This run uses the ASAP7 PDK with modified .lib files. The gates' delay, capacitance and power values were changed, so the results differ from those of the original ASAP7. The other PDK files (.lef, .gds, wire RC) are unchanged.

--- src/rtl/mc_ctrl_fsm_if.sv ---
// Control bundle between the multicycle control FSM, the datapath and the
// variable-latency functional unit.
interface mc_ctrl_fsm_if #(
    parameter int CNT_W = 32
);
    // Decoded instruction fields and functional-unit handshake
    logic [1:0]       Op;
    logic [5:0]       Funct;
    logic             MultiCycle;
    logic             LongMul;
    logic             NoWrite;
    logic             ExDone;

    // Datapath controls
    logic             IRWrite;
    logic             AdrSrc;
    logic             ALUSrcA;
    logic             NextPC;
    logic             RegW;
    logic             MemW;
    logic             Branch;
    logic             ALUOp;
    logic             RegWHi;
    logic [1:0]       ALUSrcB;
    logic [1:0]       ResultSrc;
    logic             ExStart;
    logic             Busy;
    logic             Halted;
    logic [CNT_W-1:0] InstrCount;

    modport master (
        input  Op, Funct, MultiCycle, LongMul, NoWrite, ExDone,
        output IRWrite, AdrSrc, ALUSrcA, NextPC, RegW, MemW, Branch, ALUOp,
               RegWHi, ALUSrcB, ResultSrc, ExStart, Busy, Halted, InstrCount
    );

    modport slave (
        output Op, Funct, MultiCycle, LongMul, NoWrite, ExDone,
        input  IRWrite, AdrSrc, ALUSrcA, NextPC, RegW, MemW, Branch, ALUOp,
               RegWHi, ALUSrcB, ResultSrc, ExStart, Busy, Halted, InstrCount
    );
endinterface

--- src/rtl/mc_ctrl_fsm.sv ---
// Multicycle control FSM: fetch/decode/execute/memory/writeback sequencing with
// a variable-latency execute handshake, watchdog trap and retired-instruction count.
module mc_ctrl_fsm #(
    parameter int TIMEOUT        = 255,
    parameter int HI_WB_SEPARATE = 1,
    parameter int CNT_W          = 32
) (
    input  logic          clk,
    input  logic          reset,
    mc_ctrl_fsm_if.master ctrl
);
    localparam int WAIT_W = (TIMEOUT < 2) ? 1 : $clog2(TIMEOUT);
    localparam bit WD_ON  = (TIMEOUT != 0);
    localparam bit HI_SEP = (HI_WB_SEPARATE != 0);
    localparam logic [WAIT_W-1:0] WAIT_LAST = WAIT_W'(WD_ON ? TIMEOUT - 1 : 0);

    typedef enum logic [3:0] {
        S_FETCH,
        S_DECODE,
        S_MEMADR,
        S_MEMREAD,
        S_MEMWB,
        S_MEMWRITE,
        S_EXECR,
        S_EXECI,
        S_EXWAIT,
        S_ALUWB,
        S_ALUWBHI,
        S_BRANCH,
        S_TRAP
    } state_t;

    state_t            state;
    state_t            next_state;
    logic [WAIT_W-1:0] wait_cnt;
    logic              imm_q;
    logic [CNT_W-1:0]  instr_count;
    logic              wd_expire;

    // A result arriving in the last allowed cycle beats the watchdog.
    assign wd_expire = WD_ON && (wait_cnt == WAIT_LAST) && !ctrl.ExDone;

    // NOTE: sequential state uses non-blocking assignments so every register
    // samples pre-edge values regardless of process evaluation order.
    always_ff @(posedge clk or posedge reset) begin
        if (reset) begin
            state <= S_FETCH;
        end else begin
            state <= next_state;
        end
    end

    // Holding the counter at zero outside EXWAIT clears it on every entry.
    always_ff @(posedge clk or posedge reset) begin
        if (reset) begin
            wait_cnt <= '0;
        end else if (state != S_EXWAIT) begin
            wait_cnt <= '0;
        end else if (!ctrl.ExDone) begin
            wait_cnt <= wait_cnt + 1'b1;
        end
    end

    // I bit captured at execute so EXWAIT keeps the same ALUSrcB selection.
    always_ff @(posedge clk or posedge reset) begin
        if (reset) begin
            imm_q <= 1'b0;
        end else if (state == S_EXECR || state == S_EXECI) begin
            imm_q <= (state == S_EXECI);
        end
    end

    always_ff @(posedge clk or posedge reset) begin
        if (reset) begin
            instr_count <= '0;
        end else if (next_state == S_FETCH && state != S_FETCH) begin
            instr_count <= instr_count + 1'b1;
        end
    end

    assign ctrl.InstrCount = instr_count;

    // NOTE: every output and next_state gets a default before the case so no
    // path through the block can leave a value unassigned and infer a latch.
    always_comb begin
        next_state     = state;
        ctrl.IRWrite   = 1'b0;
        ctrl.AdrSrc    = 1'b0;
        ctrl.ALUSrcA   = 1'b0;
        ctrl.NextPC    = 1'b0;
        ctrl.RegW      = 1'b0;
        ctrl.MemW      = 1'b0;
        ctrl.Branch    = 1'b0;
        ctrl.ALUOp     = 1'b0;
        ctrl.RegWHi    = 1'b0;
        ctrl.ALUSrcB   = 2'b00;
        ctrl.ResultSrc = 2'b00;
        ctrl.ExStart   = 1'b0;
        ctrl.Busy      = 1'b0;
        ctrl.Halted    = 1'b0;

        case (state)
            S_FETCH: begin
                ctrl.IRWrite   = 1'b1;
                ctrl.NextPC    = 1'b1;
                ctrl.ALUSrcA   = 1'b1;
                ctrl.ALUSrcB   = 2'b10;
                ctrl.ResultSrc = 2'b10;
                next_state     = S_DECODE;
            end

            S_DECODE: begin
                ctrl.ALUSrcA   = 1'b1;
                ctrl.ALUSrcB   = 2'b10;
                ctrl.ResultSrc = 2'b10;
                case (ctrl.Op)
                    2'b00:   next_state = ctrl.Funct[5] ? S_EXECI : S_EXECR;
                    2'b01:   next_state = S_MEMADR;
                    2'b10:   next_state = S_BRANCH;
                    default: next_state = S_TRAP;
                endcase
            end

            S_MEMADR: begin
                ctrl.ALUSrcB = 2'b01;
                next_state   = ctrl.Funct[0] ? S_MEMREAD : S_MEMWRITE;
            end

            S_MEMREAD: begin
                ctrl.AdrSrc = 1'b1;
                next_state  = S_MEMWB;
            end

            S_MEMWB: begin
                ctrl.ResultSrc = 2'b01;
                ctrl.RegW      = 1'b1;
                next_state     = S_FETCH;
            end

            S_MEMWRITE: begin
                ctrl.AdrSrc = 1'b1;
                ctrl.MemW   = 1'b1;
                next_state  = S_FETCH;
            end

            S_EXECR, S_EXECI: begin
                ctrl.ALUOp   = 1'b1;
                ctrl.ALUSrcB = (state == S_EXECI) ? 2'b01 : 2'b00;
                if (ctrl.MultiCycle) begin
                    ctrl.ExStart = 1'b1;
                    next_state   = S_EXWAIT;
                end else if (ctrl.NoWrite) begin
                    next_state = S_FETCH;
                end else begin
                    next_state = S_ALUWB;
                end
            end

            S_EXWAIT: begin
                ctrl.ALUOp   = 1'b1;
                ctrl.ALUSrcB = {1'b0, imm_q};
                ctrl.Busy    = 1'b1;
                if (ctrl.ExDone) begin
                    next_state = ctrl.NoWrite ? S_FETCH : S_ALUWB;
                end else if (wd_expire) begin
                    next_state = S_TRAP;
                end
            end

            S_ALUWB: begin
                ctrl.RegW      = 1'b1;
                ctrl.ResultSrc = 2'b00;
                ctrl.RegWHi    = !HI_SEP && ctrl.LongMul;
                next_state     = (HI_SEP && ctrl.LongMul) ? S_ALUWBHI : S_FETCH;
            end

            S_ALUWBHI: begin
                ctrl.RegWHi = 1'b1;
                next_state  = S_FETCH;
            end

            S_BRANCH: begin
                ctrl.ALUSrcB   = 2'b01;
                ctrl.ResultSrc = 2'b10;
                ctrl.Branch    = 1'b1;
                next_state     = S_FETCH;
            end

            S_TRAP: begin
                ctrl.Halted = 1'b1;
                next_state  = S_TRAP;
            end

            default: begin
                next_state = S_FETCH;
            end
        endcase
    end
endmodule

--- src/flat_wrapper.sv ---
// flat-port wrapper written by rule: the top's interface ports become plain ports
module mc_ctrl_fsm_flat 
#(
    parameter int TIMEOUT        = 255,
    parameter int HI_WB_SEPARATE = 1,
    parameter int CNT_W          = 32
)
  (clk, reset, ctrl_Op, ctrl_Funct, ctrl_MultiCycle, ctrl_LongMul, ctrl_NoWrite, ctrl_ExDone, ctrl_IRWrite, ctrl_AdrSrc, ctrl_ALUSrcA, ctrl_NextPC, ctrl_RegW, ctrl_MemW, ctrl_Branch, ctrl_ALUOp, ctrl_RegWHi, ctrl_ALUSrcB, ctrl_ResultSrc, ctrl_ExStart, ctrl_Busy, ctrl_Halted, ctrl_InstrCount);
  mc_ctrl_fsm_if #(.CNT_W(CNT_W)) ctrl_i ();
  input  logic clk;
  input  logic reset;
  input wire logic [$bits(ctrl_i.Op)-1:0] ctrl_Op;
  input wire logic [$bits(ctrl_i.Funct)-1:0] ctrl_Funct;
  input wire logic [$bits(ctrl_i.MultiCycle)-1:0] ctrl_MultiCycle;
  input wire logic [$bits(ctrl_i.LongMul)-1:0] ctrl_LongMul;
  input wire logic [$bits(ctrl_i.NoWrite)-1:0] ctrl_NoWrite;
  input wire logic [$bits(ctrl_i.ExDone)-1:0] ctrl_ExDone;
  output wire logic [$bits(ctrl_i.IRWrite)-1:0] ctrl_IRWrite;
  output wire logic [$bits(ctrl_i.AdrSrc)-1:0] ctrl_AdrSrc;
  output wire logic [$bits(ctrl_i.ALUSrcA)-1:0] ctrl_ALUSrcA;
  output wire logic [$bits(ctrl_i.NextPC)-1:0] ctrl_NextPC;
  output wire logic [$bits(ctrl_i.RegW)-1:0] ctrl_RegW;
  output wire logic [$bits(ctrl_i.MemW)-1:0] ctrl_MemW;
  output wire logic [$bits(ctrl_i.Branch)-1:0] ctrl_Branch;
  output wire logic [$bits(ctrl_i.ALUOp)-1:0] ctrl_ALUOp;
  output wire logic [$bits(ctrl_i.RegWHi)-1:0] ctrl_RegWHi;
  output wire logic [$bits(ctrl_i.ALUSrcB)-1:0] ctrl_ALUSrcB;
  output wire logic [$bits(ctrl_i.ResultSrc)-1:0] ctrl_ResultSrc;
  output wire logic [$bits(ctrl_i.ExStart)-1:0] ctrl_ExStart;
  output wire logic [$bits(ctrl_i.Busy)-1:0] ctrl_Busy;
  output wire logic [$bits(ctrl_i.Halted)-1:0] ctrl_Halted;
  output wire logic [$bits(ctrl_i.InstrCount)-1:0] ctrl_InstrCount;
  assign ctrl_i.Op = ctrl_Op;
  assign ctrl_i.Funct = ctrl_Funct;
  assign ctrl_i.MultiCycle = ctrl_MultiCycle;
  assign ctrl_i.LongMul = ctrl_LongMul;
  assign ctrl_i.NoWrite = ctrl_NoWrite;
  assign ctrl_i.ExDone = ctrl_ExDone;
  assign ctrl_IRWrite = ctrl_i.IRWrite;
  assign ctrl_AdrSrc = ctrl_i.AdrSrc;
  assign ctrl_ALUSrcA = ctrl_i.ALUSrcA;
  assign ctrl_NextPC = ctrl_i.NextPC;
  assign ctrl_RegW = ctrl_i.RegW;
  assign ctrl_MemW = ctrl_i.MemW;
  assign ctrl_Branch = ctrl_i.Branch;
  assign ctrl_ALUOp = ctrl_i.ALUOp;
  assign ctrl_RegWHi = ctrl_i.RegWHi;
  assign ctrl_ALUSrcB = ctrl_i.ALUSrcB;
  assign ctrl_ResultSrc = ctrl_i.ResultSrc;
  assign ctrl_ExStart = ctrl_i.ExStart;
  assign ctrl_Busy = ctrl_i.Busy;
  assign ctrl_Halted = ctrl_i.Halted;
  assign ctrl_InstrCount = ctrl_i.InstrCount;
  mc_ctrl_fsm #(.TIMEOUT(TIMEOUT), .HI_WB_SEPARATE(HI_WB_SEPARATE), .CNT_W(CNT_W)) u_core (.clk(clk), .reset(reset), .ctrl(ctrl_i));
endmodule
--- config.mk ---
export PLATFORM = asap7
export DESIGN_NAME = mc_ctrl_fsm_flat
export DESIGN_NICKNAME = d
export VERILOG_FILES = /design/src/rtl/mc_ctrl_fsm_if.sv /design/src/rtl/mc_ctrl_fsm.sv /design/src/flat_wrapper.sv
export SDC_FILE = /design/constraint.sdc
export NUM_CORES = 1
export LEC_CHECK = 0
export BC_NLDM_LIB_FILES = /design/modified/asap7sc7p5t_AO_RVT_FF_nldm_211120.lib /design/modified/asap7sc7p5t_INVBUF_RVT_FF_nldm_220122.lib /design/modified/asap7sc7p5t_OA_RVT_FF_nldm_211120.lib /design/modified/asap7sc7p5t_SIMPLE_RVT_FF_nldm_211120.lib /design/modified/asap7sc7p5t_SEQ_RVT_FF_nldm_220123.lib
export CORE_MARGIN = 1.2
export CORE_UTILIZATION = 55
export CORNER = BC
export CTS_CLUSTER_SIZE = 20
export DETAILED_ROUTE_END_ITERATION = 6
export DONT_BUFFER_PORTS = 1
export PLACE_DENSITY_LB_ADDON = 0.05
export SKIP_CTS_REPAIR_TIMING = 1
export SYNTH_ARGS = -nofsm -noshare
export SYNTH_HDL_FRONTEND = slang
export SYNTH_SLANG_ARGS = --single-unit
--- constraint.sdc ---
# times in ps, capacitances in fF
create_clock -name clk -period 521 [get_ports clk]
set_input_delay 52.1 -clock clk [delete_from_list [all_inputs] [get_ports clk]]
set_output_delay 52.1 -clock clk [all_outputs]
set_load 2 [all_outputs]
--- asap7_excerpts/config.mk ---
# Excerpt of asap7/config.mk
# The design's config.mk overrides what is set with ?=.
export DONT_USE_CELLS          = *x1p*_ASAP7* *xp*_ASAP7*
export DONT_USE_CELLS          += SDF* ICG*
export IO_PLACER_H             ?= M4
export IO_PLACER_V             ?= M5
export PLACE_DENSITY ?= 0.60
export MIN_ROUTING_LAYER       ?= M2
export MIN_CLK_ROUTING_LAYER   ?= M4
export MAX_ROUTING_LAYER       ?= M7
--- asap7_excerpts/tech.lef ---
# Excerpt of asap7/lef/asap7_tech_1x_201209.lef
LAYER M2
  TYPE ROUTING ;
  DIRECTION HORIZONTAL ;
  WIDTH 0.018 ;
  PITCH 0.045 0.036 ;
END M2
LAYER M3
  TYPE ROUTING ;
  DIRECTION VERTICAL ;
  PITCH 0.036 ;
  WIDTH 0.018 ;
END M3
LAYER M4
  TYPE ROUTING ;
  DIRECTION HORIZONTAL ;
  PITCH 0.048 ;
  WIDTH 0.024 ;
END M4
LAYER M5
  TYPE ROUTING ;
  DIRECTION VERTICAL ;
  PITCH 0.048 ;
  WIDTH 0.024 ;
END M5
LAYER M6
  TYPE ROUTING ;
  DIRECTION HORIZONTAL ;
  PITCH 0.064 ;
  WIDTH 0.032 ;
END M6
LAYER M7
  TYPE ROUTING ;
  DIRECTION VERTICAL ;
  PITCH 0.064 ;
  WIDTH 0.032 ;
  TYPE ROUTING ;
  DIRECTION VERTICAL ;
END M7
# Excerpt of asap7/lef/asap7sc7p5t_28_R_1x_220121a.lef
SITE asap7sc7p5t
  CLASS CORE ;
  SIZE 0.054 BY 0.270 ;
END asap7sc7p5t
--- asap7_excerpts/setRC.tcl ---
# Excerpt of asap7/setRC.tcl
# Resistance in kohm and capacitance in fF, per um of wire. Final timing uses extracted values instead.
set_layer_rc -layer M2 -resistance 4.62311E-02 -capacitance 1.84542E-01
set_layer_rc -layer M3 -resistance 3.63251E-02 -capacitance 1.53955E-01
set_layer_rc -layer M4 -resistance 2.03083E-02 -capacitance 1.89434E-01
set_layer_rc -layer M5 -resistance 1.93005E-02 -capacitance 1.71593E-01
set_layer_rc -layer M6 -resistance 1.18619E-02 -capacitance 1.76146E-01
set_layer_rc -layer M7 -resistance 1.25311E-02 -capacitance 1.47030E-01
set_wire_rc -signal -resistance 3.23151E-02 -capacitance 1.73323E-01
set_wire_rc -clock -resistance 5.13971E-02 -capacitance 1.44549E-01
--- asap7_excerpts/modified/cells.lib ---
/* modified .lib (not the original values) */
/* Excerpt of the modified library that the flow read. It holds, for a selection of cell families,
   the type with the most instances after synthesis (run 1). It also covers part of the worst setup
   path after layout (run 1). Delay tables are given for some arcs of that path, cut to the rows and
   columns near its slews and loads. Further tables are examples, with their first few index points
   only. Units and nominal conditions, the same in each file, are given once. Other cells,
   attributes and tables are omitted. */
/* /design/modified/asap7sc7p5t_AO_RVT_FF_nldm_211120.lib (modified) */
library (asap7sc7p5t_AO_RVT_FF_nldm_211120) {
  delay_model : table_lookup;
  capacitive_load_unit (1,ff);
  leakage_power_unit : "1pW";
  time_unit : "1ps";
  voltage_unit : "1V";
  nom_voltage : 0.77;
  lu_table_template (delay_template_7x7_x1) {
    variable_1 : input_net_transition;
    variable_2 : total_output_net_capacitance;
  }
  cell (AOI21x1_ASAP7_75t_R) {
    area : 0.11664;
    leakage_power () {
      value : 80.7926;
    }
    pin (Y) {
      direction : output;
      function : "(!A1 * !B) + (!A2 * !B)";
      max_capacitance : 23.04;
      timing () {
        related_pin : "A1";
        timing_sense : negative_unate;
        timing_type : combinational;
        cell_rise (delay_template_7x7_x1) {
          index_1 ("5, 10, 20");
          index_2 ("0.36, 0.72, 1.44");
          values ( \
            "7.22145, 8.47529, 10.8643", \
            "8.3591, 9.75299, 12.1834", \
            "9.9156, 11.5206, 14.3861" \
          );
        }
      }
    }
    pin (A1) {
      direction : input;
      capacitance : 1.31418;
    }
    pin (A2) {
      direction : input;
      capacitance : 1.15516;
    }
    pin (B) {
      direction : input;
      capacitance : 1.31612;
    }
  }
}
/* /design/modified/asap7sc7p5t_INVBUF_RVT_FF_nldm_220122.lib (modified) */
library (asap7sc7p5t_INVBUF_RVT_FF_nldm_211120) {
  lu_table_template (delay_template_7x7_x1) {
    variable_1 : input_net_transition;
    variable_2 : total_output_net_capacitance;
  }
  cell (BUFx2_ASAP7_75t_R) {
    area : 0.0729;
    leakage_power () {
      value : 56.5361;
    }
    pin (Y) {
      direction : output;
      function : "A";
      max_capacitance : 92.16;
      timing () {
        related_pin : "A";
        timing_sense : positive_unate;
        timing_type : combinational;
        cell_rise (delay_template_7x7_x1) {
          index_1 ("5, 10");
          index_2 ("1.44, 2.88, 5.76");
          values ( \
            "9.88141, 11.6623, 14.8201", \
            "11.0687, 12.8451, 16.0048" \
          );
        }
      }
    }
    pin (A) {
      direction : input;
      capacitance : 0.640517;
    }
  }
  cell (INVx1_ASAP7_75t_R) {
    area : 0.04374;
    leakage_power () {
      value : 19.2436;
    }
    pin (Y) {
      direction : output;
      function : "!A";
      max_capacitance : 46.08;
      timing () {
        related_pin : "A";
        timing_sense : negative_unate;
        timing_type : combinational;
        cell_rise (delay_template_7x7_x1) {
          index_1 ("20, 40, 80");
          index_2 ("1.44, 2.88");
          values ( \
            "14.5588, 20.2536", \
            "19.3866, 27.0153", \
            "26.1957, 36.3649" \
          );
        }
      }
    }
    pin (A) {
      direction : input;
      capacitance : 0.936691;
    }
  }
}
/* /design/modified/asap7sc7p5t_OA_RVT_FF_nldm_211120.lib (modified) */
library (asap7sc7p5t_OA_RVT_FF_nldm_211120) {
  lu_table_template (delay_template_7x7_x1) {
    variable_1 : input_net_transition;
    variable_2 : total_output_net_capacitance;
  }
  cell (OA21x2_ASAP7_75t_R) {
    area : 0.10206;
    leakage_power () {
      value : 69.8519;
    }
    pin (Y) {
      direction : output;
      function : "(A1 * B) + (A2 * B)";
      max_capacitance : 92.16;
      timing () {
        related_pin : "A1";
        timing_sense : positive_unate;
        timing_type : combinational;
        cell_rise (delay_template_7x7_x1) {
          index_1 ("5, 10, 20");
          index_2 ("1.44, 2.88");
          values ( \
            "15.7801, 18.3333", \
            "17.2546, 19.8084", \
            "20.0816, 22.6091" \
          );
        }
      }
    }
    pin (A1) {
      direction : input;
      capacitance : 0.933719;
    }
    pin (A2) {
      direction : input;
      capacitance : 0.97922;
    }
    pin (B) {
      direction : input;
      capacitance : 0.960845;
    }
  }
}
/* /design/modified/asap7sc7p5t_SIMPLE_RVT_FF_nldm_211120.lib (modified) */
library (asap7sc7p5t_SIMPLE_RVT_FF_nldm_250407) {
  lu_table_template (delay_template_7x7) {
    variable_1 : input_net_transition;
    variable_2 : total_output_net_capacitance;
  }
  power_lut_template (power_template_7x7) {
    variable_1 : input_transition_time;
    variable_2 : total_output_net_capacitance;
  }
  cell (AND2x2_ASAP7_75t_R) {
    area : 0.08748;
    pin (Y) {
      direction : output;
      function : "(A * B)";
      max_capacitance : 92.16;
      timing () {
        related_pin : "B";
        timing_sense : positive_unate;
        timing_type : combinational;
        cell_fall (delay_template_7x7) {
          index_1 ("20, 40, 80");
          index_2 ("5.76, 11.52");
          values ( \
            "31.5448, 40.3932", \
            "37.9556, 46.9036", \
            "47.0861, 56.145" \
          );
        }
      }
    }
    pin (A) {
      direction : input;
      capacitance : 0.825669;
    }
    pin (B) {
      direction : input;
      capacitance : 0.842436;
    }
  }
  cell (AND3x1_ASAP7_75t_R) {
    area : 0.08748;
    cell_leakage_power : 43.848;
    leakage_power () {
      value : 43.848;
    }
    pin (Y) {
      direction : output;
      function : "(A * B * C)";
      max_capacitance : 46.08;
      timing () {
        related_pin : "C";
        timing_sense : positive_unate;
        timing_type : combinational;
        cell_fall (delay_template_7x7) {
          index_1 ("20, 40");
          index_2 ("1.44, 2.88, 5.76, 11.52");
          values ( \
            "22.8065, 27.3398, 35.9406, 52.9267", \
            "28.0215, 32.6305, 41.3201, 58.3433" \
          );
        }
      }
      internal_power () {
        related_pin : "C";
        rise_power (power_template_7x7) {
          index_1 ("5, 10");
          index_2 ("0.72, 1.44");
          values ( \
            "0.503354, 0.517023", \
            "0.488511, 0.502033" \
          );
        }
      }
    }
    pin (A) {
      direction : input;
      capacitance : 0.95385;
    }
    pin (B) {
      direction : input;
      capacitance : 0.894173;
    }
    pin (C) {
      direction : input;
      capacitance : 0.942309;
    }
  }
  cell (AND5x2_ASAP7_75t_R) {
    area : 0.2916;
    pin (Y) {
      direction : output;
      function : "(A * B * C * D * E)";
      max_capacitance : 368.64;
      timing () {
        related_pin : "D";
        timing_sense : positive_unate;
        timing_type : combinational;
        cell_rise (delay_template_7x7) {
          index_1 ("10, 20, 40");
          index_2 ("11.52, 23.04, 46.08");
          values ( \
            "58.1553, 78.7081, 117.736", \
            "60.1801, 80.7352, 119.77", \
            "63.3184, 83.8545, 122.935" \
          );
        }
      }
    }
    pin (A) {
      direction : input;
      capacitance : 1.58648;
    }
    pin (B) {
      direction : input;
      capacitance : 1.51636;
    }
    pin (C) {
      direction : input;
      capacitance : 1.56277;
    }
    pin (D) {
      direction : input;
      capacitance : 1.51415;
    }
    pin (E) {
      direction : input;
      capacitance : 1.49704;
    }
  }
  cell (NAND2x1_ASAP7_75t_R) {
    area : 0.08748;
    cell_leakage_power : 76.6739;
    leakage_power () {
      value : 76.6739;
    }
    pin (Y) {
      direction : output;
      function : "(!A) + (!B)";
      max_capacitance : 46.08;
      timing () {
        related_pin : "A";
        timing_sense : negative_unate;
        timing_type : combinational;
        cell_rise (delay_template_7x7) {
          index_1 ("5, 10, 20");
          index_2 ("0.72, 1.44, 2.88");
          values ( \
            "8.45288, 10.6353, 14.8777", \
            "10.2394, 12.4349, 16.7062", \
            "13.4008, 16.0131, 20.4528" \
          );
        }
      }
    }
    pin (A) {
      direction : input;
      capacitance : 1.42425;
    }
    pin (B) {
      direction : input;
      capacitance : 1.42633;
    }
  }
  cell (NOR2x1_ASAP7_75t_R) {
    area : 0.08748;
    cell_leakage_power : 46.7904;
    leakage_power () {
      value : 46.7904;
    }
    pin (Y) {
      direction : output;
      function : "(!A * !B)";
      max_capacitance : 46.08;
      timing () {
        related_pin : "A";
        timing_sense : negative_unate;
        timing_type : combinational;
        cell_rise (delay_template_7x7) {
          index_1 ("5, 10");
          index_2 ("0.72, 1.44, 2.88");
          values ( \
            "5.83477, 7.45926, 10.6366", \
            "6.88282, 8.55916, 11.7524" \
          );
        }
      }
    }
    pin (A) {
      direction : input;
      capacitance : 1.11123;
    }
    pin (B) {
      direction : input;
      capacitance : 1.12627;
    }
  }
  cell (OR3x1_ASAP7_75t_R) {
    area : 0.08748;
    cell_leakage_power : 62.6138;
    leakage_power () {
      value : 62.6138;
    }
    pin (Y) {
      direction : output;
      function : "(A) + (B) + (C)";
      max_capacitance : 46.08;
      timing () {
        related_pin : "A";
        timing_sense : positive_unate;
        timing_type : combinational;
        cell_rise (delay_template_7x7) {
          index_1 ("5, 10, 20");
          index_2 ("0.72, 1.44, 2.88");
          values ( \
            "8.88712, 10.7388, 14.2096", \
            "10.1391, 11.9931, 15.4705", \
            "11.8491, 13.7299, 17.2549" \
          );
        }
      }
    }
    pin (A) {
      direction : input;
      capacitance : 0.993616;
    }
    pin (B) {
      direction : input;
      capacitance : 0.932044;
    }
    pin (C) {
      direction : input;
      capacitance : 0.982327;
    }
  }
  cell (TIEHIx1_ASAP7_75t_R) {
    area : 0.04374;
    cell_leakage_power : 0.908088;
    leakage_power () {
      value : 0.908088;
    }
    pin (H) {
      direction : output;
      function : "1";
    }
  }
  cell (XNOR2x2_ASAP7_75t_R) {
    area : 0.16038;
    cell_leakage_power : 126.579;
    leakage_power () {
      value : 126.579;
    }
    pin (Y) {
      direction : output;
      function : "(A * B) + (!A * !B)";
      max_capacitance : 92.16;
      timing () {
        related_pin : "B";
        timing_sense : non_unate;
        timing_type : combinational;
        cell_rise (delay_template_7x7) {
          index_1 ("10, 20");
          index_2 ("1.44, 2.88");
          values ( \
            "21.748, 24.0141", \
            "24.3823, 26.647" \
          );
        }
      }
      internal_power () {
        related_pin : "B";
        rise_power (power_template_7x7) {
          index_1 ("5, 10, 20");
          index_2 ("1.44, 2.88");
          values ( \
            "1.7297, 1.757", \
            "1.71318, 1.73884", \
            "1.70316, 1.72934" \
          );
        }
      }
    }
    pin (A) {
      direction : input;
      capacitance : 1.61254;
    }
    pin (B) {
      direction : input;
      capacitance : 1.51137;
    }
  }
}
/* /design/modified/asap7sc7p5t_SEQ_RVT_FF_nldm_220123.lib (modified) */
library (asap7sc7p5t_SEQ_RVT_FF_nldm_220123) {
  lu_table_template (delay_template_7x7) {
    variable_1 : input_net_transition;
    variable_2 : total_output_net_capacitance;
  }
  power_lut_template (passive_power_template_7x1) {
    variable_1 : input_transition_time;
  }
  cell (DFFASRHQNx1_ASAP7_75t_R) {
    area : 0.37908;
    leakage_power () {
      value : 146.817;
    }
    pin (QN) {
      direction : output;
      function : "IQN";
      max_capacitance : 46.08;
      timing () {
        related_pin : "CLK";
        timing_sense : non_unate;
        timing_type : rising_edge;
        cell_fall (delay_template_7x7) {
          index_1 ("20, 40");
          index_2 ("5.76, 11.52, 23.04");
          values ( \
            "55.8716, 70.1615, 95.6487", \
            "59.6854, 73.984, 99.5026" \
          );
        }
      }
    }
    pin (CLK) {
      direction : input;
      capacitance : 0.608814;
      internal_power () {
        when : "(!D * !RESETN * !SETN * !QN)";
        rise_power (passive_power_template_7x1) {
          index_1 ("5, 10");
          values ( \
            "0.68907, 0.6791" \
          );
        }
      }
    }
    pin (D) {
      direction : input;
      capacitance : 0.754349;
    }
    pin (RESETN) {
      direction : input;
      capacitance : 0.97152;
    }
    pin (SETN) {
      direction : input;
      capacitance : 1.409;
    }
    ff (IQN,IQNN) {
      clear : "!SETN";
      clocked_on : "CLK";
      next_state : "!D";
      preset : "!RESETN";
    }
  }
}
(results with the modified .lib)
# After elaboration in Yosys (flattened, before gate mapping)
# Cells that the tools add are included.
[word_totals]
reg_bits = 45
in_bits = 14
out_inout_bits = 48
[op_classes]
n_addsub = 2
eq_ne = 17
n_mux = 26
reduce_logical = 15
[ops]
columns = ["op", "count"]
rows = [
  ["$add 32x1->32 const B", 1],
  ["$pmux 4 s8", 1],
  ["$eq 4x4->1 const B", 5],
  ["$mux 4", 5],
  ["$eq 4x3->1 const B", 4],
  ["$mux 8", 2],
  ["$mux 1", 14],
  ["$pmux 4 s3", 1],
  ["$reduce_or 2->1", 5],
  ["$add 8x1->8 const B", 1],
  ["$eq 4x2->1 const B", 2],
  ["$eq 8x8->1 const B", 1],
  ["$logic_not 4->1", 2],
  ["$pmux 2 s4", 1],
  ["$reduce_or 3->1", 2],
  ["$eq 4x1->1 const B", 1],
  ["$ne 4x4->1 const B", 1],
  ["$pmux 2 s2", 1],
  ["$reduce_bool 4->1", 1],
  ["$mux 3", 1],
  ["$eq 2x1->1 const B", 1],
  ["$eq 2x2->1 const B", 1],
  ["$logic_and 1x1->1", 2],
  ["$logic_not 2->1", 1],
  ["3 further kinds", 3],
]

# Logic depth before layout (Yosys ltp)
# Gate-level depths: netlist (run 1).
[logic_depth]
depth_word = 7
mapped_depth = 8
mapped_depth_nobuf = 6

# Worst setup path before layout (run 1)
# Ideal clock, no wire load.
[synth_path]
path_type = "reg2reg"
from = "reg u_core.instr_count[0] (netlist: u_core.ctrl.InstrCount[0])"
to = "reg u_core.instr_count[24] (netlist: u_core.ctrl.InstrCount[24])"
t_arrival_ps = 259.7
t_required_ps = 506.8
slack_ps = 247.1
path_stages_with_launch = 8
n_path_buf = 1
period_less_slack_ps = 273.9
path_cell_list = "DFFASRHQNx1 -> NOR2x2 -> AND4x1 -> BUFx6f -> AND5x2 -> AND5x1 -> AND3x2 -> XNOR2x1"
[synth_between]
elab_chain_len = 1
[synth_rtl]
columns = ["item", "line_no", "source"]
rows = [
  ["start, declared", "mc_ctrl_fsm.sv:37", "logic [CNT_W-1:0] instr_count;"],
  ["start signal, assigned", "mc_ctrl_fsm.sv:77", "instr_count <= instr_count + 1'b1;"],
  ["$add 32x1->32", "mc_ctrl_fsm.sv:77", ""],
]
# Every way passes these cells.
# A chain may end at the register's enable or synchronous reset.

# Worst setup path in the final report (run 1)
[layout_path]
from = "reg u_core.state[2]"
to = "reg u_core.instr_count[25] (netlist: u_core.ctrl.InstrCount[25])"
[layout_between]
elab_chain_len = 5
word_cells_on_any_way = 16
cone_classes = "eq/ne (8); mux (3); reduce/logical (5)"
[layout_rtl]
columns = ["item", "line_no", "source"]
rows = [
  ["start, declared", "mc_ctrl_fsm.sv:33", "state_t state;"],
  ["start signal, assigned", "mc_ctrl_fsm.sv:49", "state <= next_state;"],
  ["$eq 4x3->1 / $mux 4 (equally long branches)", "mc_ctrl_fsm.sv:102, mc_ctrl_fsm.sv:165", ""],
  ["$reduce_or 2->1 / $mux 4 (equally long branches)", "mc_ctrl_fsm.sv:102, mc_ctrl_fsm.sv:163", ""],
  ["$pmux 4 s8", "mc_ctrl_fsm.sv:102", "case (state)"],
  ["$logic_not 4->1", "mc_ctrl_fsm.sv:76", "end else if (next_state == S_FETCH && state != S_FETCH) begin"],
  ["$logic_and 1x1->1 *", "mc_ctrl_fsm.sv:76", ""],
]
# Mark *: on every way between the ends. The rest lies on a longest branch, timed or not.

# Use of the excerpt's cells after synthesis (run 1)
[synth_cell_usage]
columns = ["cell_type", "count", "area_um2"]
rows = [
  ["INVx1", 51, 2.231],
  ["DFFASRHQNx1", 45, 17.059],
  ["AND3x1", 31, 2.712],
  ["XNOR2x2", 27, 4.330],
  ["AND2x2", 14, 1.225],
  ["NOR2x1", 14, 1.225],
  ["OR3x1", 10, 0.875],
  ["NAND2x1", 8, 0.700],
  ["AOI21x1", 6, 0.700],
  ["BUFx2", 6, 0.437],
  ["OA21x2", 5, 0.510],
  ["AND5x2", 2, 0.583],
  ["TIEHIx1", 1, 0.044],
  ["types not in the excerpt (25)", 58, 6.721],
  ["all cells", 278, 39.351],
]

# Worst setup path after layout (run 1), arc by arc
# Loads are pin plus wire capacitance. Wire resistance can move a delay away from a plain table lookup.
[layout_launch]
path_type = "reg2reg"
launch_clk_at_ps = 33.4
[layout_path_arcs]
columns = ["cell_type", "arc", "edge_in_out", "wire_delay_in_ps", "in_slew_ps", "load_fF", "arc_delay_ps"]
rows = [
  ["DFFASRHQNx1", "CLK -> QN", "rise -> fall", 0.0, 28.6, 14.18, 76.1],
  ["AND2x2", "B -> Y", "fall -> fall", 2.9, 78.6, 6.54, 47.7],
  ["AND3x1", "C -> Y", "fall -> fall", 0.6, 27.7, 5.34, 36.5],
  ["INVx1", "A -> Y", "fall -> rise", 0.2, 39.0, 1.66, 20.2],
  ["AND5x2", "D -> Y", "rise -> rise", 0.2, 24.9, 37.53, 101.2],
  ["AND4x2", "B -> Y", "rise -> rise", 12.4, 164.2, 1.58, 59.0],
  ["XNOR2x2", "B -> Y", "rise -> rise", 0.1, 18.8, 0.98, 23.3],
]
[layout_path_end]
t_arrival_ps = 414.0
t_required_ps = 542.5
slack_ps = 128.5

(results with the modified .lib)
==> out/results.tsv, run 1 <==
stage	metric	value	unit
power_and_ir_drop	power.total	754	uW
die	num_rows	30	
critical_path	critPathLaunchType	register	
detailed_routing	drc	0	
cts	insertion_delay	34	ps
detailed_routing	via_count	2427	
timing	tightest_slew	203	ps
synth	synth_common_cells	INVx1, DFFASRHQNx1, AND3x1, XNOR2x2	
detailed_routing	firstDrtPassIters	2	
timing	slew_violations	0	
synth	avgSynthCellArea	0.142	um2
worst_hold_path	worstHoldPathCells	2	
final_layout	nets	329	
critical_path	reg2reg_depth	6	
power_and_ir_drop	p_per_area	17800	nW/um2
cts	cts_num_sinks	45	
worst_hold_path	hold_path.class	in -> reg	
critical_path	cp-end-kind	register	
synth	ys_async_sr_fraction	100	%
placement	gp_congestion	0.520	
cts	htree_levels	2	
die	core	67.8	um2
critical_path	critPathArrivalTime	414	ps
grt	grt_pass1_vias	2277	
timing	fmax	2.55	GHz
synth	synthSimpleGateAreaFrac	27.6	%
synth	postSynthCellCount	278	
die	dieArea	118	um2
synth	netlist_area	39.4	um2
die	die_w	10.9	um
flow_run	cap_violations	0	
power_and_ir_drop	peakVddDrop	4.85	mV
placement	dp_hpwl	473	um
die	start_util	58.0	%
status	outcome	complete, no violations	
cts	root_buffer	BUFx2	
power_and_ir_drop	leakagePower	0.0171	uW
synth	synth_compound_gate_area_share	7.15	%
synth	synth_top_area_share	43.3	%
grt	grt-ovfl-total	0	
synth	ys.flop_type	DFFASRHQNx1	
detailed_routing	wl_m2	242	um
final_layout	drive_gt1_share	24.7	%
timing	hold_violations	0	
critical_path	max_stage_delay	101	ps
placement	portBuffers	0	
timing	rsz0062_at_grt	no	
detailed_routing	wl_per_cell	1.70	um
synth	synth_fa_ha_area_share	0	%
critical_path	path_max_fanout	33	
cts	cts_max_path_buffers	2	
synth	yosysSeqAreaShare	43.3	%
critical_path	cp_slowest_cell	AND5x2	
timing	slew_headroom	36.4	%
synth	yosysWarnings	1	
timing	period_minus_slack	392	ps
timing	setup_viol_count_final	0	
grt	grt_first_pass_wirelength	1.03	mm
detailed_routing	drtIter0Drc	41	
die	ios	62	
synth	synth_top_area_cell	DFFASRHQNx1	
die	die_h	10.9	um
critical_path	critical_path.top_delay_family	simple AND/OR/NAND/NOR gates	
cts	cts_tree	built	
timing	fin_worst_skew	4.58	ps
critical_path	path_class	reg -> reg	
cts	numCtsBuffers	5	
detailed_routing	wl	640	um
critical_path	critical_path.cell_chain	AND2x2 -> AND3x1 -> INVx1 -> AND5x2 -> AND4x2 -> XNOR2x2	
cts	cts.reportedPaths.clkPinSlew	29	ps
critical_path	cp.depth	6	
grt	grt_util_all_layers	6.50	%
synth	ys_top_cells_by_area	DFFASRHQNx1, XNOR2x2, AND3x1	
detailed_routing	ant_nets	0	
grt	grt_max_degree	46	
synth	synth_comb_area_leader	simple AND/OR/NAND/NOR gates	
final_layout	syn2layout_area_growth	7.63	%
synth	yosysUniqueCellTypes	38	
detailed_routing	wl_m4	59	um
critical_path	path_buf_inv	1	
synth	synth_seq_cells	45	
synth	synth-xor-area-share	12.3	%
final_layout	diodes	0	
detailed_routing	via_per_inst	6.45	
detailed_routing	wl_m3	312	um
critical_path	crit_required	543	ps
synth	synth.most_common_cell	INVx1	
timing	final.setup.tns	0	ps
timing	fin_crit_sh	75.3	%
[final cells by class]
cell class	instances	area [um2]
fillers	352	25.4
multi-input cells	163	18.5
flip-flops and latches	45	17.1
inverters	55	2.52
tie cells	45	1.97
well taps	60	1.75
clock buffers	5	0.365
clock inverters	3	0.204
[path summary, 6_finish.rpt]
path | from | endpoint | slack [ps]
hold reg to reg | u_core.ctrl.InstrCount[24]$_DFFE_PP0P_ | u_core.ctrl.InstrCount[24]$_DFFE_PP0P_ | 43
max in group asynchronous | reset | u_core.ctrl.InstrCount[21]$_DFFE_PP0P_ | 433
setup / recovery | u_core.state[2]$_DFF_PP0_ | u_core.ctrl.InstrCount[25]$_DFFE_PP0P_ | 129
min in group asynchronous | reset | u_core.ctrl.InstrCount[3]$_DFFE_PP0P_ | 59
setup reg to reg | u_core.state[2]$_DFF_PP0_ | u_core.ctrl.InstrCount[25]$_DFFE_PP0P_ | 129
hold / removal | ctrl_ExDone | u_core.wait_cnt[1]$_DFFE_PP0P_ | 27
[registers in the layout, indices dropped and copies added, names as in the netlist]
name	cells
u_core.ctrl.InstrCount	32
u_core.imm_q	1
u_core.state	4
u_core.wait_cnt	8
[stage by stage]
stage                     util, %  hold WS [ps]  setup slack [ps]  cells  cell area, um2
after floorplan                 -          41.7               247    322            41.3
after global placement       61.6          43.1               141    368            41.8
after detailed placement     61.6          43.5               141    368            41.8
after CTS                    62.5          26.3               135    376            42.4
after global routing         62.5          25.2               126    376            42.4
final                        62.5          26.9               129    376            42.4
[layout by cell type, fill, tap and decap left out, drive strengths merged, types with 2 or more instances in the layout]
| master | instances |
|---|---|
| XOR2 | 2 |
| NAND2 | 8 |
| AOI21 | 6 |
| TIEHI | 45 |
| AOI221 | 2 |
| OR4 | 2 |
| AND4 | 14 |
| OA21 | 5 |
| DFFASRHQN | 45 |
| XNOR2 | 28 |
| OR3 | 10 |
| AND2 | 14 |
| NAND3 | 2 |
| AND5 | 4 |
| BUF | 5 |
| NOR2 | 16 |
| OR2 | 3 |
| AO21 | 6 |
| OR5 | 2 |
| AND3 | 33 |
| INV | 58 |
[worst reg2reg max path, stage by stage, from the launching register on]
cell and delay (ps):
DFFASRHQNx1 76, AND2x2 51, AND3x1 37, INVx1 20, AND5x2 101, AND4x2 71
XNOR2x2 23
[kinds of logic (layout without fill, tap and decap cells)]
kind of cell | after synthesis | after routing
simple gates | 109 | 109
other cells | 1 | 45
flops | 45 | 45
buf+inv | 69 | 63
compound gates | 24 | 24
xor+xnor | 30 | 30
[power breakdown]
group | switching (uW) | internal [uW] | total, uW
combinational | 177 | 131 | 309
clock | 50.9 | 21.3 | 72.2
sequential | 55.2 | 318 | 373
total | 284 | 471 | 754
[routing by layer]
layer	share of wire (%)	GRT usage, %
M2	38	13.1
M3	49	13.4
M4	9.2	3.26
M5	3.9	1.89
M6	0	0
M7	0	0
Power figures use the tool's default switching activity.
==> run 2: changes to the inputs <==
==> constraint.sdc (replaced) <==
# times in ps, capacitances in fF
create_clock -name clk -period 370 [get_ports clk]
set_input_delay 37 -clock clk [delete_from_list [all_inputs] [get_ports clk]]
set_output_delay 37 -clock clk [all_outputs]
set_load 2 [all_outputs]
(results with the modified .lib)
==> run 2 against run 1 <==
Compared with the run above: count of clock-buffer cells in the layout is the same; worst setup slack worse by 74 ps; clock power increased by 51%; global-route usage increased by 0.16 points; flip-flop and latch count is the same; critical path type unchanged.
==> out/results.tsv, run 2 (synthesis results as in run 1) <==
stage	metric	value	unit
power_and_ir_drop	p_per_area	25400	nW/um2
final_layout	nets	336	
critical_path	critPathLaunchType	register	
timing	tightest_slew	211	ps
timing	hold_violations	0	
power_and_ir_drop	peakVddDrop	6.68	mV
critical_path	critical_path.top_delay_family	simple AND/OR/NAND/NOR gates	
grt	grt_util_all_layers	6.66	%
final_layout	drive_gt1_share	26.3	%
grt	grt-ovfl-total	0	
timing	period_minus_slack	316	ps
detailed_routing	drc	0	
cts	cts_num_sinks	45	
power_and_ir_drop	internal-power	685	uW
critical_path	crit_top_cell	AND2x2	
critical_path	path_buf_inv	1	
power_and_ir_drop	sw_frac_of_total	37.4	%
timing	final.setup.tns	0	ps
grt	grt_first_pass_wirelength	1.05	mm
final_layout	syn2layout_area_growth	9.30	%
cts	cts_tree	built	
placement	portBuffers	0	
critical_path	reg2reg_depth	7	
cts	insertion_delay	35	ps
detailed_routing	firstDrtPassIters	2	
detailed_routing	ant_nets	0	
timing	slew_violations	0	
critical_path	critPathArrivalTime	338	ps
power_and_ir_drop	leakagePower	0.0175	uW
final_layout	final_cells	383	
power_and_ir_drop	pwr-share-seq	45.7	%
placement	post-place-ws	64.3	ps
cts	numCtsBuffers	5	
cts	htree_levels	2	
worst_hold_path	worstHoldPathCells	2	
die	num_rows	30	
die	die_w	10.9	um
timing	fmax	3.17	GHz
timing	slew_headroom	34.0	%
critical_path	cp_slowest_cell	DFFASRHQNx1	
die	ios	62	
die	core	67.8	um2
critical_path	crit_required	392	ps
final_layout	layout_commonest_cell	INVx1	
timing	fin_worst_skew	5.22	ps
timing	fin_crit_sh	85.3	%
final_layout	mostFrequentLayoutCells	INVx1, DFFASRHQNx1, TIEHIx1	
placement	dpl_cell_area	42.4	um2
detailed_routing	wl_m4	67	um
timing	setup_slack	54.3	ps
detailed_routing	wl_per_cell	1.69	um
die	start_util	58.0	%
cts	root_buffer	BUFx2	
worst_hold_path	min_to	u_core.wait_cnt[1]$_DFFE_PP0P_	
placement	dp_hpwl	477	um
cts	cts.reportedPaths.clkPinSlew	31	ps
cts	cts_max_path_buffers	2	
critical_path	reg2reg_from	u_core.state[2]$_DFF_PP0_	
final_layout	final_util	63.4	%
die	die_h	10.9	um
critical_path	r2r_end	u_core.ctrl.InstrCount[5]$_DFFE_PP0P_	
power_and_ir_drop	switchingPower	409	uW
timing	setup_viol_count_final	0	
power_and_ir_drop	clockPowerShare	9.9	%
flow_run	cap_violations	0	
critical_path	path_max_fanout	33	
detailed_routing	drtIter0Drc	40	
timing	rsz0062_at_grt	no	
power_and_ir_drop	pwr-share-comb	44.3	%
final_layout	design_area	43.0	um2
critical_path	cp-end-kind	register	
worst_hold_path	min_from	ctrl_ExDone	
detailed_routing	wl_m2	244	um
die	dieArea	118	um2
critical_path	worst-r2r-setup-slack	54	ps
critical_path	path_class	reg -> reg	
worst_hold_path	hold_path.class	in -> reg	
final_layout	diodes	0	
detailed_routing	via_count	2469	
grt	grt_max_degree	46	
placement	gp_congestion	0.526	
grt	grt_pass1_vias	2252	
detailed_routing	wl_m3	311	um
status	outcome	complete, no violations	
detailed_routing	wl	647	um
detailed_routing	via_per_inst	6.45	
placement	place_inst	375	
final_layout	largest_reg_flops	32	
critical_path	max_stage_delay	63	ps
critical_path	critical_path.cell_chain	AND2x2 -> AND2x2 -> AOI221x1 -> AND5x2 -> BUFx3 -> AND4x2 -> XNOR2x2	
==> run 2: cell count changes in the layout (fill, tap and decap cells not counted), sizes merged <==
cell / before / now
BUF: 5 / 12
==> run 2: area by class of cell <==
class,count,area [um2]
clock buffer,5,0.365
clock inverter,3,0.248
fill,396,24.8
inverter,55,2.52
multi-input combinational,163,18.5
sequential,45,17.1
tap,60,1.75
tie,45,1.97
timing repair buffer,7,0.612
==> run 2: metrics by stage <==
step           hold slack, ps  total power, uW
3_3_place_gp             43.1              996
3_5_place_dp             43.3              998
2_1_floorplan            41.7              990
5_1_grt                  8.17             1120
4_1_cts                  10.2             1100
6_report                 9.47             1090
==> run 2: power groups by stage <==
stage	sequential (uW)	combinational, uW	clock (uW)
global placement	511	485	0
floorplan	505	486	0
finish	500	485	109
global route	504	503	115
CTS	501	487	111
detailed placement	512	486	0
==> run 2: worst max path at each step <==
stage	end	slack, ps	cells after the start	from
after global placement	u_core.ctrl.InstrCount[5]$_DFFE_PP0P_	63	7	u_core.state[2]$_DFF_PP0_
final	u_core.ctrl.InstrCount[5]$_DFFE_PP0P_	54	7	u_core.state[2]$_DFF_PP0_
after global routing	u_core.ctrl.InstrCount[5]$_DFFE_PP0P_	49	7	u_core.state[2]$_DFF_PP0_
after detailed placement	u_core.ctrl.InstrCount[25]$_DFFE_PP0P_	64	7	u_core.state[2]$_DFF_PP0_
after CTS	u_core.ctrl.InstrCount[25]$_DFFE_PP0P_	57	7	u_core.state[2]$_DFF_PP0_
after floorplan	u_core.ctrl.InstrCount[24]$_DFFE_PP0P_	96	7	u_core.ctrl.InstrCount[0]$_DFFE_PP0P_
==> run 2: routing by layer <==
metal	part of all wire [%]	GRT usage (%)
M2	38	14.0
M7	0	0
M3	48	13.6
M6	0	0
M4	10	2.99
M5	3.7	1.86
==> run 2: worst reg2reg max path: stages (launching register included) <==
cell and delay [ps]:
DFFASRHQNx1 63, AND2x2 43, AND2x2 27, AOI221x1 22, AND5x2 41, BUFx3 32
AND4x2 53, XNOR2x2 23
==> run 3: changes to the inputs <==
--- a/config.mk
+++ b/config.mk
@@ -5,10 +5,12 @@
 export SDC_FILE = /design/constraint.sdc
 export NUM_CORES = 1
 export LEC_CHECK = 0
+export ABC_AREA = 1
 export BC_NLDM_LIB_FILES = /design/modified/asap7sc7p5t_AO_RVT_FF_nldm_211120.lib /design/modified/asap7sc7p5t_INVBUF_RVT_FF_nldm_220122.lib /design/modified/asap7sc7p5t_OA_RVT_FF_nldm_211120.lib /design/modified/asap7sc7p5t_SIMPLE_RVT_FF_nldm_211120.lib /design/modified/asap7sc7p5t_SEQ_RVT_FF_nldm_220123.lib
 export CORE_MARGIN = 1.2
 export CORE_UTILIZATION = 55
 export CORNER = BC
+export CTS_BUF_LIST = BUFx16f_ASAP7_75t_R
 export CTS_CLUSTER_SIZE = 20
 export DETAILED_ROUTE_END_ITERATION = 6
 export DONT_BUFFER_PORTS = 1
(results with the modified .lib)
==> run 3 against run 2 <==
Compared with the run above: combinational power grew 55%; wire length grew 36%; global-route usage grew 0.69 points; synthesized cell count grew 56%; hold slack gained 15 ps; cell count grew 41%; count of clock-buffer cells in the layout is the same; sequential share of layout area shrank 11 points; clock skew shrank 2.8 ps; worst setup slack gained 30 ps; sequential power grew 3%; critical path depth grew 4; critical endpoint is now u_core.ctrl.InstrCount[12]$_DFFE_PP0P_; largest power group is now combinational cells.
==> out/results.tsv, run 3 <==
stage	metric	value	unit
die	dieArea	154	um2
critical_path	worst-r2r-setup-slack	84	ps
final_layout	drive_gt1_share	26.3	%
timing	fin_crit_sh	77.2	%
final_layout	mostFrequentLayoutCells	NOR2x1, INVx1, DFFASRHQNx1, TIEHIx1, OR2x2	
synth	ys.flop_type	DFFASRHQNx1	
cts	cts_max_path_buffers	2	
synth	netlist_area	55.1	um2
cts	cts_tree	built	
cts	numCtsBuffers	5	
final_layout	syn2layout_area_growth	6.88	%
synth	yosysUniqueCellTypes	34	
cts	root_buffer	BUFx16f	
synth	synth_top_area_cell	DFFASRHQNx1	
final_layout	seq_area	17.1	um2
timing	fmax	3.50	GHz
synth	yosysSeqAreaShare	31.0	%
synth	avgSynthCellArea	0.127	um2
detailed_routing	ant_nets	0	
critical_path	path_max_fanout	12	
cts	cts_num_sinks	45	
timing	slew_violations	0	
critical_path	critPathLaunchType	register	
cts	insertion_delay	26	ps
critical_path	crit_required	382	ps
power_and_ir_drop	internal-power	909	uW
timing	final.setup.tns	0	ps
power_and_ir_drop	peakVddDrop	8.30	mV
detailed_routing	wl_m3	431	um
status	outcome	complete, no violations	
synth	synth.most_common_cell	NOR2x1	
synth	synth_common_cells	NOR2x1, INVx1, DFFASRHQNx1, OR2x2, NAND2x1	
final_layout	diodes	0	
final_layout	final_cells	539	
synth	synth_seq_cells	45	
critical_path	cp-end-kind	register	
placement	place_inst	531	
placement	dp_hpwl	672	um
critical_path	critPathArrivalTime	298	ps
detailed_routing	via_per_inst	5.90	
synth	ys_async_sr_fraction	100	%
power_and_ir_drop	pwr-share-comb	49.3	%
final_layout	n_fill_cell	574	
final_layout	nets	480	
worst_hold_path	hold_path.class	in -> reg	
grt	grt_max_degree	46	
grt	grt_util_all_layers	7.35	%
placement	portBuffers	0	
power_and_ir_drop	pwr-share-seq	33.7	%
synth	postSynthCellCount	435	
synth	yosysWarnings	1	
synth	synth_top_area_share	31.0	%
grt	grt_first_pass_wirelength	1.46	mm
timing	period_minus_slack	286	ps
detailed_routing	via_count	3180	
cts	htree_levels	2	
final_layout	multi_input_area	32.9	um2
die	die_h	12.4	um
placement	gp_congestion	0.536	
power_and_ir_drop	power.total	1530	uW
grt	grt_pass1_vias	3096	
detailed_routing	wl_m2	351	um
power_and_ir_drop	p_per_area	26000	nW/um2
die	start_util	57.1	%
power_and_ir_drop	switchingPower	621	uW
detailed_routing	drc	0	
power_and_ir_drop	leakagePower	0.0249	uW
timing	hold_ws	24.0	ps
die	die_w	12.4	um
timing	setup_viol_count_final	0	
synth	ys_top_cells_by_area	DFFASRHQNx1, NOR2x1, XOR2x2	
flow_run	cap_violations	0	
timing	hold_violations	0	
detailed_routing	wl	883	um
timing	tightest_slew	216	ps
final_layout	largest_reg_flops	32	
critical_path	path_class	reg -> reg	
cts	cts.reportedPaths.clkPinSlew	8	ps
die	ios	62	
grt	grt-ovfl-total	0	
detailed_routing	drtIter0Drc	49	
detailed_routing	wl_per_cell	1.64	um
timing	rsz0062_at_grt	no	
power_and_ir_drop	sw_frac_of_total	40.6	%
timing	fin_worst_skew	2.42	ps
timing	slew_headroom	32.6	%
final_layout	final_util	61.0	%
detailed_routing	wl_m4	67	um
die	num_rows	36	
final_layout	layout_commonest_cell	NOR2x1	
power_and_ir_drop	clockPowerShare	17.0	%
die	core	96.6	um2
detailed_routing	firstDrtPassIters	3	
run 3: layer usage:
metal  part of all wire (%)  global-route usage, %  up-vias
M3                       49                   14.9      110
M5                      3.6                   1.73        0
M7                        0                      0        -
M1                        -                      -     1297
M6                        0                      0        0
M2                       40                   16.7     1736
M4                      7.6                   2.52       37
run 3: final timing paths:
kind | start | end | depth (start not counted)
max | u_core.state[1]$_DFF_PP0_ | u_core.ctrl.InstrCount[12]$_DFFE_PP0P_ | 11
min | ctrl_ExDone | u_core.wait_cnt[1]$_DFFE_PP0P_ | 2
max reg2reg | u_core.state[1]$_DFF_PP0_ | u_core.ctrl.InstrCount[12]$_DFFE_PP0P_ | 11
min reg2reg | u_core.imm_q$_DFFE_PP0P_ | u_core.imm_q$_DFFE_PP0P_ | 1
max in group asynchronous | reset | u_core.ctrl.InstrCount[12]$_DFFE_PP0P_ | 1
min in group asynchronous | reset | u_core.ctrl.InstrCount[3]$_DFFE_PP0P_ | 1
run 3: logic make-up (layout without fill, tap and decap cells):
logic type / count (synthesis) / in the layout / share of synthesized area [%]
xor gates and xnor gates: 32 / 32 / 9.34
DFF: 45 / 45 / 31.0
and+or+nand+nor: 257 / 257 / 47.5
other: 1 / 45 / 0.0794
AOI/OAI and AO/OA: 14 / 14 / 2.83
buffers and inverters: 86 / 74 / 9.29
run 3: stage by stage:
stage          area (um2)  setup slack (ps)
2_1_floorplan        57.0               139
3_3_place_gp         57.1              90.7
3_5_place_dp         57.1              88.2
4_1_cts              58.9              87.5
5_1_grt              58.9              75.4
6_report             58.9              84.3
run 3: worst max-delay path: stages (launching register included):
cell and delay (ps):
DFFASRHQNx1 67, INVx3 26, NOR2x2 13, NAND2x2 27, NOR2x2 14, NAND2x2 17
INVx1 12, NOR2x1 12, NAND2x2 23, BUFx3 27, NOR2x2 9, OR2x2 13
run 3: area by class of cell:
class / count / share of cell area [%]
Inverter: 63 / 4.85
Multi-Input combinational cell: 303 / 55.8
Clock inverter: 3 / 0.272
Clock buffer: 5 / 2.72
Tap cell: 72 / 3.57
Timing Repair Buffer: 3 / 0.446
Tie cell: 45 / 3.34
Sequential cell: 45 / 29.0
run 3: power groups by stage:
| stage | Combinational (uW) | Sequential, uW | Clock, uW |
|---|---|---|---|
| 6_report | 754 | 516 | 260 |
| 5_1_grt | 787 | 521 | 267 |
| 4_1_cts | 761 | 517 | 261 |
| 3_5_place_dp | 760 | 521 | 0 |
| 3_3_place_gp | 754 | 520 | 0 |
| 2_1_floorplan | 834 | 480 | 0 |
